`config.mk`:
```
export PLATFORM = ihp-sg13g2
export DESIGN_NAME = dmem_sized_access
export DESIGN_NICKNAME = d
export VERILOG_FILES = /design/src/rtl/dmem_pkg.sv /design/src/rtl/dmem_lane_align.sv /design/src/rtl/dmem_sized_access.sv
export SDC_FILE = /design/constraint.sdc
export NUM_CORES = 2
export LEC_CHECK = 0
export BUFFER_PORTS_ARGS = -buffer_cell sg13g2_buf_2
export CORE_MARGIN = 20
export CORE_UTILIZATION = 40
export DETAILED_ROUTE_END_ITERATION = 8
export GPL_TIMING_DRIVEN = 0
export PLACE_DENSITY = 0.61
export SYNTH_ARGS = -nofsm -noshare
export SYNTH_HDL_FRONTEND = slang
export SYNTH_SLANG_ARGS = --single-unit
```
`constraint.sdc`:
```
create_clock -name clk -period 2.9 [get_ports clk]
set_clock_uncertainty 0.1 [all_clocks]
set_input_delay 0.435 -clock clk [delete_from_list [all_inputs] [get_ports clk]]
set_output_delay 0.435 -clock clk [all_outputs]
set_load 0.02 [all_outputs]
```
`src/rtl/dmem_pkg.sv`:
```
// Shared types and helpers for the sized-access RV32 data memory.
package dmem_pkg;

    localparam logic [1:0] SZ_BYTE = 2'b00;
    localparam logic [1:0] SZ_HALF = 2'b01;
    localparam logic [1:0] SZ_WORD = 2'b10;

    typedef enum logic {
        ST_INIT,
        ST_READY
    } state_e;

    function automatic logic is_misaligned(
        input logic [1:0] size,
        input logic [1:0] off
    );
        return ((size == SZ_HALF) && off[0]) ||
               ((size == SZ_WORD) && (off != 2'b00));
    endfunction

endpackage

```
`src/rtl/dmem_lane_align.sv`:
```
// Byte-lane steering: store mask/replication and load extract/extend.
module dmem_lane_align
    import dmem_pkg::*;
(
    input  logic [1:0]  size_i,
    input  logic [1:0]  off_i,
    input  logic        uns_i,
    input  logic [31:0] wdata_i,
    input  logic [31:0] rword_i,
    output logic [3:0]  wmask_o,
    output logic [31:0] wrep_o,
    output logic [31:0] rdata_o
);

    logic [7:0]  ld_byte;
    logic [15:0] ld_half;

    assign ld_byte = rword_i[{off_i, 3'b000} +: 8];
    assign ld_half = off_i[1] ? rword_i[31:16] : rword_i[15:0];

    always_comb begin
        wmask_o = 4'b0000;
        wrep_o  = wdata_i;
        rdata_o = '0;
        case (size_i)
            SZ_BYTE: begin
                wmask_o = 4'b0001 << off_i;
                wrep_o  = {4{wdata_i[7:0]}};
                rdata_o = {{24{~uns_i & ld_byte[7]}}, ld_byte};
            end
            SZ_HALF: begin
                wmask_o = off_i[1] ? 4'b1100 : 4'b0011;
                wrep_o  = {2{wdata_i[15:0]}};
                rdata_o = {{16{~uns_i & ld_half[15]}}, ld_half};
            end
            SZ_WORD: begin
                wmask_o = 4'b1111;
                rdata_o = rword_i;
            end
            default: ;
        endcase
    end

endmodule

```
`src/rtl/dmem_sized_access.sv`:
```
// RV32 data memory: sized byte-addressed access, 1-cycle registered
// response, fault flagging and a sequential clear after reset.
module dmem_sized_access
    import dmem_pkg::*;
#(
    parameter int ADDR_W = 8,
    parameter int DEPTH  = 64
) (
    input  logic              clk,
    input  logic              reset,
    input  logic              req_valid,
    output logic              req_ready,
    input  logic              req_we,
    input  logic [1:0]        req_size,
    input  logic              req_unsigned,
    input  logic [ADDR_W-1:0] req_addr,
    input  logic [31:0]       req_wdata,
    output logic              rsp_valid,
    output logic [31:0]       rsp_rdata,
    output logic              rsp_fault,
    output logic              init_busy
);

    localparam int IW  = ADDR_W - 2;
    localparam int IWP = IW + 1;
    localparam int AW  = (DEPTH > 1) ? $clog2(DEPTH) : 1;
    localparam logic [IW:0]   DEPTH_C = IWP'(DEPTH);
    localparam logic [AW-1:0] LAST    = AW'(DEPTH - 1);

    logic [31:0]   mem_q [DEPTH];
    state_e        state_q;
    logic [AW-1:0] clr_idx_q;

    logic          rsp_valid_q, rsp_valid_d;
    logic          rsp_fault_q, rsp_fault_d;
    logic [31:0]   rsp_rdata_q, rsp_rdata_d;

    logic [IW-1:0] widx;
    logic [AW-1:0] aidx;
    logic [1:0]    off;
    logic          in_range;
    logic          fault;
    logic          accept;
    logic [31:0]   rword;
    logic [3:0]    wmask;
    logic [31:0]   wrep;
    logic [31:0]   ld_data;

    assign widx     = req_addr[ADDR_W-1:2];
    assign off      = req_addr[1:0];
    assign aidx     = widx[AW-1:0];
    assign in_range = {1'b0, widx} < DEPTH_C;
    assign fault    = (req_size == 2'b11) |
                      is_misaligned(req_size, off) |
                      ~in_range;
    assign rword    = in_range ? mem_q[aidx] : '0;

    assign req_ready = (state_q == ST_READY) & ~reset;
    assign init_busy = (state_q == ST_INIT);
    assign accept    = req_valid & req_ready;

    assign rsp_valid = rsp_valid_q;
    assign rsp_rdata = rsp_rdata_q;
    assign rsp_fault = rsp_fault_q;

    dmem_lane_align u_align (
        .size_i  (req_size),
        .off_i   (off),
        .uns_i   (req_unsigned),
        .wdata_i (req_wdata),
        .rword_i (rword),
        .wmask_o (wmask),
        .wrep_o  (wrep),
        .rdata_o (ld_data)
    );

    always_comb begin
        rsp_valid_d = accept;
        rsp_fault_d = rsp_fault_q;
        rsp_rdata_d = rsp_rdata_q;
        if (accept) begin
            rsp_fault_d = fault;
            rsp_rdata_d = (fault | req_we) ? '0 : ld_data;
        end
    end

    always_ff @(posedge clk) begin
        if (reset) begin
            state_q     <= ST_INIT;
            clr_idx_q   <= '0;
            rsp_valid_q <= 1'b0;
            rsp_fault_q <= 1'b0;
            rsp_rdata_q <= '0;
        end else begin
            rsp_valid_q <= rsp_valid_d;
            rsp_fault_q <= rsp_fault_d;
            rsp_rdata_q <= rsp_rdata_d;
            if (state_q == ST_INIT) begin
                clr_idx_q <= clr_idx_q + 1'b1;
                if (clr_idx_q == LAST) begin
                    state_q <= ST_READY;
                end
            end
        end
    end

    // Array has no reset; the INIT walk clears it one word per cycle.
    always_ff @(posedge clk) begin
        if (!reset) begin
            if (state_q == ST_INIT) begin
                mem_q[clr_idx_q] <= '0;
            end else if (accept & req_we & ~fault) begin
                for (int i = 0; i < 4; i++) begin
                    if (wmask[i]) begin
                        mem_q[aidx][8*i +: 8] <= wrep[8*i +: 8];
                    end
                end
            end
        end
    end

endmodule
```
`ihp-sg13g2_excerpts/config.mk`:
```
# Excerpt of ihp-sg13g2/config.mk
# A value set with ?= is a default, which the design's own settings replace.
export DONT_USE_CELLS += \
sg13g2_lgcp_1 \
sg13g2_sighold \
sg13g2_slgcp_1 \
sg13g2_dfrbp_2
export MIN_ROUTING_LAYER    ?= Metal2
export MAX_ROUTING_LAYER    ?= Metal5
```
`ihp-sg13g2_excerpts/tech.lef`:
```
# Excerpt of ihp-sg13g2/lef/sg13g2_tech.lef
LAYER Metal1
  TYPE ROUTING ;
  DIRECTION HORIZONTAL ;
  PITCH 0.42 ;
  WIDTH 0.16 ;
END Metal1
LAYER Metal2
  TYPE ROUTING ;
  DIRECTION VERTICAL ;
  PITCH 0.48 ;
  WIDTH 0.20 ;
END Metal2
LAYER Metal3
  TYPE ROUTING ;
  DIRECTION HORIZONTAL ;
  PITCH 0.42 ;
  WIDTH 0.20 ;
END Metal3
LAYER Metal4
  TYPE ROUTING ;
  DIRECTION VERTICAL ;
  PITCH 0.48 ;
  WIDTH 0.20 ;
END Metal4
LAYER Metal5
  TYPE ROUTING ;
  DIRECTION HORIZONTAL ;
  PITCH 0.42 ;
  WIDTH 0.20 ;
END Metal5
# Excerpt of ihp-sg13g2/lef/sg13g2_stdcell.lef
SITE CoreSite
  CLASS CORE ;
  SIZE 0.48 BY 3.78 ;
END CoreSite
```
`ihp-sg13g2_excerpts/setRC.tcl`:
```
# Excerpt of ihp-sg13g2/setRC.tcl
# kohm/um and pF/um, for estimates until the routed wires are extracted.
set_layer_rc -layer Metal2 -resistance 2.53519E-03 -capacitance 1.69121E-04
set_layer_rc -layer Metal3 -resistance 1.54329E-03 -capacitance 1.82832E-04
set_layer_rc -layer Metal4 -resistance 6.31424E-04 -capacitance 1.66454E-04
set_layer_rc -layer Metal5 -resistance 6.84051E-04 -capacitance 8.57431E-05
set_wire_rc -signal -resistance 2.07259E-03 -capacitance 1.73072E-04
set_wire_rc -clock -resistance 2.48603E-03 -capacitance 1.44812E-04
```
`ihp-sg13g2_excerpts/cells.lib`:
```
/* An excerpt, not the whole library; the values are those that the flow read. Cells: for some kinds
   of gate, the type with the most total area after synthesis. It also covers part of the worst
   setup path after layout. Some of that path's arcs have their delay table, with only the index
   points near the path's slews and loads. Of an arc's conditions, only those that set its delay on
   the path are kept. The other tables are samples, cut to their first index points. Other cells,
   attributes and tables are omitted. */
/* ihp-sg13g2/lib/sg13g2_stdcell_typ_1p20V_25C.lib */
library (sg13g2_stdcell_typ_1p20V_25C) {
  delay_model : table_lookup;
  capacitive_load_unit (1,pf);
  leakage_power_unit : "1pW";
  time_unit : "1ns";
  voltage_unit : "1V";
  nom_temperature : 25;
  nom_voltage : 1.2;
  operating_conditions (sg13g2_stdcell_typ_1p20V_25C) {
    process : 1;
    temperature : 25;
    voltage : 1.2;
  }
  power_lut_template (POWER_7x7ds1) {
    variable_1 : input_transition_time;
    variable_2 : total_output_net_capacitance;
  }
  lu_table_template (TIMING_DELAY_7x7ds1) {
    variable_1 : input_net_transition;
    variable_2 : total_output_net_capacitance;
  }
  power_lut_template (passive_POWER_7x1ds1) {
    variable_1 : input_transition_time;
  }
  cell (sg13g2_a22oi_1) {
    area : 10.8486;
    pin (Y) {
      direction : "output";
      function : "!((A1*A2)+(B1*B2))";
      timing () {
        related_pin : "A2";
        timing_sense : negative_unate;
        timing_type : combinational;
        when : "(A1 * B1)";
        cell_rise (TIMING_DELAY_7x7ds1) {
          index_1 ("0.0186, 0.0966, 0.174");
          index_2 ("0.001, 0.0234, 0.039");
          values ( \
            "0.0613914, 0.19217, 0.281642", \
            "0.0914372, 0.225951, 0.315976", \
            "0.110246, 0.254308, 0.345001" \
          );
        }
      }
    }
    pin (A1) {
      direction : "input";
      capacitance : 0.00310361;
    }
    pin (A2) {
      direction : "input";
      capacitance : 0.00309569;
    }
    pin (B1) {
      direction : "input";
      capacitance : 0.00303787;
    }
    pin (B2) {
      direction : "input";
      capacitance : 0.00301539;
    }
  }
  cell (sg13g2_buf_4) {
    area : 14.5152;
    pin (X) {
      direction : "output";
      function : "A";
      timing () {
        related_pin : "A";
        timing_sense : positive_unate;
        timing_type : combinational;
        cell_fall (TIMING_DELAY_7x7ds1) {
          index_1 ("0.0186, 0.0966");
          index_2 ("0.001, 0.0936, 0.156");
          values ( \
            "0.0624446, 0.126646, 0.162059", \
            "0.0998451, 0.165055, 0.200625" \
          );
        }
      }
    }
    pin (A) {
      direction : "input";
      capacitance : 0.00370215;
    }
  }
  cell (sg13g2_buf_8) {
    area : 23.5872;
    cell_leakage_power : 692.69;
    pin (X) {
      direction : "output";
      function : "A";
    }
    pin (A) {
      direction : "input";
      capacitance : 0.00856578;
    }
  }
  cell (sg13g2_dfrbpq_1) {
    area : 48.9888;
    cell_leakage_power : 510.516;
    pin (Q) {
      direction : "output";
      function : "IQ";
    }
    pin (CLK) {
      direction : "input";
      capacitance : 0.00276968;
      internal_power () {
        rise_power (passive_POWER_7x1ds1) {
          index_1 ("0.0186, 0.0966");
          values ( \
            "0.0110468, 0.0106605" \
          );
        }
      }
    }
    pin (D) {
      direction : "input";
      capacitance : 0.00141962;
    }
    pin (RESET_B) {
      direction : "input";
      capacitance : 0.00508666;
    }
    ff (IQ,IQN) {
      clear : "RESET_B'";
      clocked_on : "CLK";
      next_state : "D";
    }
  }
  cell (sg13g2_inv_2) {
    area : 7.2576;
    pin (Y) {
      direction : "output";
      function : "!(A)";
      timing () {
        related_pin : "A";
        timing_sense : negative_unate;
        timing_type : combinational;
        cell_rise (TIMING_DELAY_7x7ds1) {
          index_1 ("0.0186, 0.0966");
          index_2 ("0.078, 0.1296");
          values ( \
            "0.127549, 0.198992", \
            "0.171697, 0.243441" \
          );
        }
      }
    }
    pin (A) {
      direction : "input";
      capacitance : 0.00567488;
    }
  }
  cell (sg13g2_mux2_1) {
    area : 18.144;
    cell_leakage_power : 246.339;
    pin (X) {
      direction : "output";
      function : "(!S*A0)+(S*A1)";
      internal_power () {
        related_pin : "S";
        rise_power (POWER_7x7ds1) {
          index_1 ("0.0186, 0.0966");
          index_2 ("0.001, 0.0234, 0.039");
          values ( \
            "0.00907677, 0.00945737, 0.00948487", \
            "0.00898543, 0.00934673, 0.00940513" \
          );
        }
      }
    }
    pin (A0) {
      direction : "input";
      capacitance : 0.00278055;
    }
    pin (A1) {
      direction : "input";
      capacitance : 0.00288461;
    }
    pin (S) {
      direction : "input";
      capacitance : 0.00505031;
    }
  }
  cell (sg13g2_nand2_1) {
    area : 7.2576;
    cell_leakage_power : 81.2456;
    pin (Y) {
      direction : "output";
      function : "!(A*B)";
    }
    pin (A) {
      direction : "input";
      capacitance : 0.00288593;
    }
    pin (B) {
      direction : "input";
      capacitance : 0.00297812;
    }
  }
  cell (sg13g2_nand3_1) {
    area : 9.072;
    pin (Y) {
      direction : "output";
      function : "!(A*B*C)";
      timing () {
        related_pin : "B";
        timing_sense : negative_unate;
        timing_type : combinational;
        cell_fall (TIMING_DELAY_7x7ds1) {
          index_1 ("0.0186, 0.0966, 0.174, 0.3294");
          index_2 ("0.039, 0.0648, 0.108");
          values ( \
            "0.281644, 0.435409, 0.692412", \
            "0.316535, 0.470481, 0.727995", \
            "0.349713, 0.504202, 0.761771", \
            "0.411013, 0.569884, 0.82877" \
          );
        }
      }
    }
    pin (A) {
      direction : "input";
      capacitance : 0.00287977;
    }
    pin (B) {
      direction : "input";
      capacitance : 0.00300949;
    }
    pin (C) {
      direction : "input";
      capacitance : 0.00297917;
    }
  }
  cell (sg13g2_nor2_1) {
    area : 7.2576;
    pin (Y) {
      direction : "output";
      function : "!(A+B)";
      timing () {
        related_pin : "A";
        timing_sense : negative_unate;
        timing_type : combinational;
        cell_rise (TIMING_DELAY_7x7ds1) {
          index_1 ("0.0186, 0.0966, 0.174");
          index_2 ("0.001, 0.0234");
          values ( \
            "0.0419479, 0.172917", \
            "0.0656106, 0.20404", \
            "0.078468, 0.231196" \
          );
        }
      }
    }
    pin (A) {
      direction : "input";
      capacitance : 0.00304068;
    }
    pin (B) {
      direction : "input";
      capacitance : 0.00291906;
    }
  }
  cell (sg13g2_o21ai_1) {
    area : 9.072;
    pin (Y) {
      direction : "output";
      function : "!((A1+A2)*B1)";
      timing () {
        related_pin : "A2";
        timing_sense : negative_unate;
        timing_type : combinational;
        cell_fall (TIMING_DELAY_7x7ds1) {
          index_1 ("0.0186, 0.0966, 0.174");
          index_2 ("0.001, 0.0234");
          values ( \
            "0.0393224, 0.133673", \
            "0.0625656, 0.168741", \
            "0.0752713, 0.197652" \
          );
        }
      }
    }
    pin (A1) {
      direction : "input";
      capacitance : 0.00337155;
    }
    pin (A2) {
      direction : "input";
      capacitance : 0.0033406;
    }
    pin (B1) {
      direction : "input";
      capacitance : 0.00320963;
    }
  }
}
```
# Use of the excerpt's cells after synthesis
[synth_cells_by_type]
columns = ["lib_cell", "n", "total_area_um2"]
rows = [
  ["dfrbpq_1", 2089, 102337.6],
  ["mux2_1", 2112, 38320.1],
  ["buf_8", 237, 5590.2],
  ["buf_4", 352, 5109.4],
  ["nand2_1", 210, 1524.1],
  ["a22oi_1", 127, 1377.8],
  ["nor2_1", 124, 899.9],
  ["o21ai_1", 94, 852.8],
  ["nand3_1", 46, 417.3],
  ["inv_2", 6, 43.5],
  ["types not in the excerpt (33)", 1432, 29569.3],
  ["total", 6829, 186042.0],
]

# Cell delays on the worst setup path of the routed design
# Loads are pin plus wire capacitance. Wire resistance can move a delay away from a plain table lookup.
[layout_path_start]
path_type = "input-to-reg"
input_arrival_ns = 0.4350
[layout_arcs]
columns = ["lib_cell", "arc", "edges", "input_wire_delay_ns", "in_slew_ns", "output_load_pF", "cell_delay_ns"]
rows = [
  ["buf_16", "A to X", "fall to fall", 0.0010, 0.0019, 0.0934, 0.0700],
  ["buf_16", "A to X", "fall to fall", 0.0036, 0.0325, 0.0524, 0.0782],
  ["buf_4", "A to X", "fall to fall", 0.0017, 0.0257, 0.0951, 0.1299],
  ["inv_2", "A to Y", "fall to rise", 0.0026, 0.0833, 0.1112, 0.2027],
  ["buf_8", "A to X", "rise to rise", 0.0139, 0.2314, 0.0534, 0.1528],
  ["buf_1", "A to X", "rise to rise", 0.0019, 0.0467, 0.1240, 0.4012],
  ["buf_2", "A to X", "rise to rise", 0.0020, 0.5038, 0.1166, 0.3520],
  ["buf_4", "A to X", "rise to rise", 0.0005, 0.2438, 0.2022, 0.3023],
  ["a21oi_1", "A1 to Y", "rise to fall", 0.0005, 0.2156, 0.0038, 0.1107],
  ["a22oi_1", "A2 to Y", "fall to rise", 0.0000, 0.0748, 0.0083, 0.1264],
  ["nand3_1", "B to Y", "rise to fall", 0.0001, 0.1320, 0.0644, 0.4808],
  ["buf_2", "A to X", "fall to fall", 0.0051, 0.5385, 0.0222, 0.2201],
  ["nor2_1", "A to Y", "fall to rise", 0.0003, 0.0617, 0.0048, 0.0776],
  ["o21ai_1", "A2 to Y", "rise to fall", 0.0000, 0.0720, 0.0130, 0.1098],
  ["nand3_1", "C to Y", "fall to rise", 0.0003, 0.1258, 0.0020, 0.0721],
]
[layout_path_end]
t_arrival_ns = 3.3552
t_required_ns = 3.1529
path_slack_ns = -0.2023

==> reports/results.txt <==
Commonest non-fill, non-tap cell in the layout -> mux2_1
WL/cell -> 63.3 um
Via count -> 68602
Mux contribution to synthesized area -> 31.1%
Seq cells post-synth -> 2089
Share of cells above drive strength 1 -> 17.9%
Relative slew slack -> 66.4%
Starting Density -> 40.3%
Routed wire length -> 625000 um
R2R Path Start -> state_q
Nets -> 9885
Class of the most critical setup path -> in2reg
Via-to-Cell Ratio -> 6.95
Total iterations of the first detailed-routing run -> 5
CTS Buffer Depth -> 4
# DRC -> 0
CP Launch Type -> input port
Netlist cell types -> 43
TritonCTS clock tree -> done
Clk slew on worst S/H paths -> 0.03 ns
XOR/XNOR share of the synthesized area -> 0.0390%
Post-Syn Instances -> 6829
Core box area -> 0.461 mm2
Hold path cells -> 2
Number of global-route vias before repair -> 68041
Worst-Skew Late Latency -> 0.47 ns
Warning count from the yosys run -> 1
Max-fanout violation count -> 5
Sink Count -> 2089
Largest net degree at the start of global routing -> 17
Initial antenna violation count -> 13
Gp weighted congestion -> 0.537
Failing checks -> max-fanout violations, negative setup slack
Final setup margin -> -0.202 ns
Post-DP Area -> 0.205 mm2
H-tree levels -> 6
Worst EP required -> 3.15 ns
Power Density -> 312 mW/mm2
Synth Cell Area -> 0.186 mm2
Reported leakage power -> 16500 nW
Clk root buf -> buf_16
Syn avg cell area -> 27.2 um2
IO buf count -> 63
Row count -> 179
Final antenna-violating net count -> 0
Peak VDD IR -> 19300 uV
Worst slew pin tran -> 0.841 ns
Max FO, Critical Path -> 8
FF-to-FF path depth -> 16
Final setup violation count -> 167
R2r setup slk -> 0.08 ns
Compound-cell area share of the yosys netlist -> 2.20%
Final Cell Area -> 0.225 mm2
# IOs -> 83
Max_cap viols -> 0
RSZ-0062 raised after global routing -> true
Final hold violation count -> 0
Main combinational cell family by area after synthesis -> multiplexers
Total GRT Usage -> 14.9%
# Taps -> 0
Max-slew violations -> 0
Worst setup EP type -> register
Simple-gate area share of the yosys netlist -> 4.19%
PnR Total Power -> 0.0703 W
GR Overflow Total -> 0
First-pass GRT wire length -> 798000 um
Register area share after synthesis -> 55.0%
Period utilisation layout -> 107%
Initial DRC count -> 6022
Chip height -> 722 um
TritonCTS Buffers -> 343
Reg2reg end -> mem_q[19][25]
Die X-Extent -> 722 um
Post-DP HPWL -> 489000 um
WP data arrival -> 3.36 ns
Outcome -> finished, violations left
Hold Path Class -> in2reg
Min-delay src -> reset
Most frequent cells in the layout -> mux2_1, dfrbpq_1, tiehi
Min cycle time layout -> 3.10 ns
Hold EP -> rsp_rdata[31]
Die Footprint -> 0.521 mm2
Max Freq -> 322 MHz
Area Growth Syn to Fin -> 21.2%
Fillers -> 24378
-- stage by stage --
stage	hold slack, ns	std cells	worst slack [ns]	setup TNS (ns)	utilization, %
3_5_place_dp	0.185	9442	-4.02	-3239.52	44.5
5_1_grt	0.0102	9859	-0.0459	-0.0459	48.9
3_3_place_gp	0.177	8980	-0.919	-42.22	43.8
4_1_cts	0.0248	9844	0.000366	0	48.6
6_report	0.140	9871	-0.202	-5.60	48.9
2_1_floorplan	0.198	8917	0.909	0	-
-- registers in the layout (all words and copies together) (netlist names) --
signal / count
mem_q: 2048
rsp_rdata: 32
clr_idx_q: 6
rsp_fault: 1
rsp_valid: 1
state_q: 1
-- critical path, stage by stage --
cell	delay, ns
buf_16	0.07
buf_16	0.08
buf_4	0.13
inv_2	0.20
buf_8	0.15
buf_1	0.40
buf_2	0.35
buf_4	0.30
a21oi_1	0.11
a22oi_1	0.13
nand3_1	0.48
buf_2	0.22
nor2_1	0.08
o21ai_1	0.11
nand3_1	0.07
-- worst max path at each step --
stage	startpoint	end	slack (ns)	depth (start not counted)
global route	req_addr[4]	rsp_rdata[10]	-0.05	18
global placement	req_addr[7]	rsp_rdata[18]	-0.92	9
finish	req_addr[3]	rsp_rdata[14]	-0.20	15
detailed placement	req_addr[2]	rsp_rdata[28]	-4.02	18
CTS	state_q	mem_q[19][27]	0.0004	16
floorplan	req_addr[4]	rsp_rdata[3]	0.91	11
-- synth_stat cells, drive strengths merged --
| library cell | number | area, um2 |
|---|---|---|
| or4 | 4 | 58.1 |
| o21ai | 94 | 853 |
| nor2 | 203 | 1760 |
| tiehi | 1 | 7.26 |
| xnor2 | 5 | 72.6 |
| a221oi | 46 | 668 |
| nor3 | 47 | 455 |
| nand4 | 18 | 196 |
| a22oi | 127 | 1380 |
| mux2 | 2112 | 38300 |
| inv | 27 | 163 |
| buf | 844 | 13600 |
| and2 | 54 | 494 |
| nor4 | 27 | 348 |
| a21o | 15 | 192 |
| and4 | 3 | 43.5 |
| nor2b | 34 | 356 |
| dfrbpq | 2089 | 102000 |
| a21oi | 99 | 996 |
| nand3b | 5 | 63.5 |
| and3 | 8 | 102 |
| or2 | 20 | 183 |
| nand2b | 91 | 858 |
| or3 | 3 | 38.1 |
| mux4 | 515 | 19600 |
| nand2 | 292 | 2420 |
| nand3 | 46 | 417 |
-- layout make-up --
class / count / area, um2 / area share, %
Antenna cell: 15 / 81.6 / 0.0362
Buffer: 843 / 14100 / 6.27
Clock buffer: 362 / 16400 / 7.28
Clock inverter: 1 / 5.44 / 0.00241
Inverter: 27 / 163 / 0.0724
Multi-Input combinational cell: 3868 / 70000 / 31.1
Sequential cell: 2089 / 102000 / 45.4
Tie cell: 2089 / 15200 / 6.72
Timing Repair Buffer: 577 / 7130 / 3.16
-- where the power goes --
part	switching, W	internal, W
Sequential	0.00000232	0.0390
Clock	0.00960	0.0182
Combinational	0.00202	0.00140
Total	0.0116	0.0586
-- metal layers --
metal / track usage (%) / wire [um] / share of wire (%) / vias to the layer above
Metal1: - / - / - / 31054
Metal2: 31.9 / 279000 / 45 / 34291
Metal3: 25.7 / 293000 / 47 / 3007
Metal4: 1.91 / 43200 / 6.9 / 250
Metal5: 0.644 / 10100 / 1.6 / -
-- what timing repair did --
item,4_1_cts,5_1_grt
hold buffers,0,0
setup buffers,41,12
pin swaps,34,21
endpoints found under the setup margin,2072,515
resized for setup,491,105
-- logic make-up after synthesis --
family                 count (synthesis)
buffers and inverters                871
multiplexers                        2627
AO/OA/AOI/OAI                        381
XOR/XNOR                               5
other                                  1
flip-flops                          2089
AND/OR/NAND/NOR                      855
Note: power is estimated with default switching activity, not from simulation.
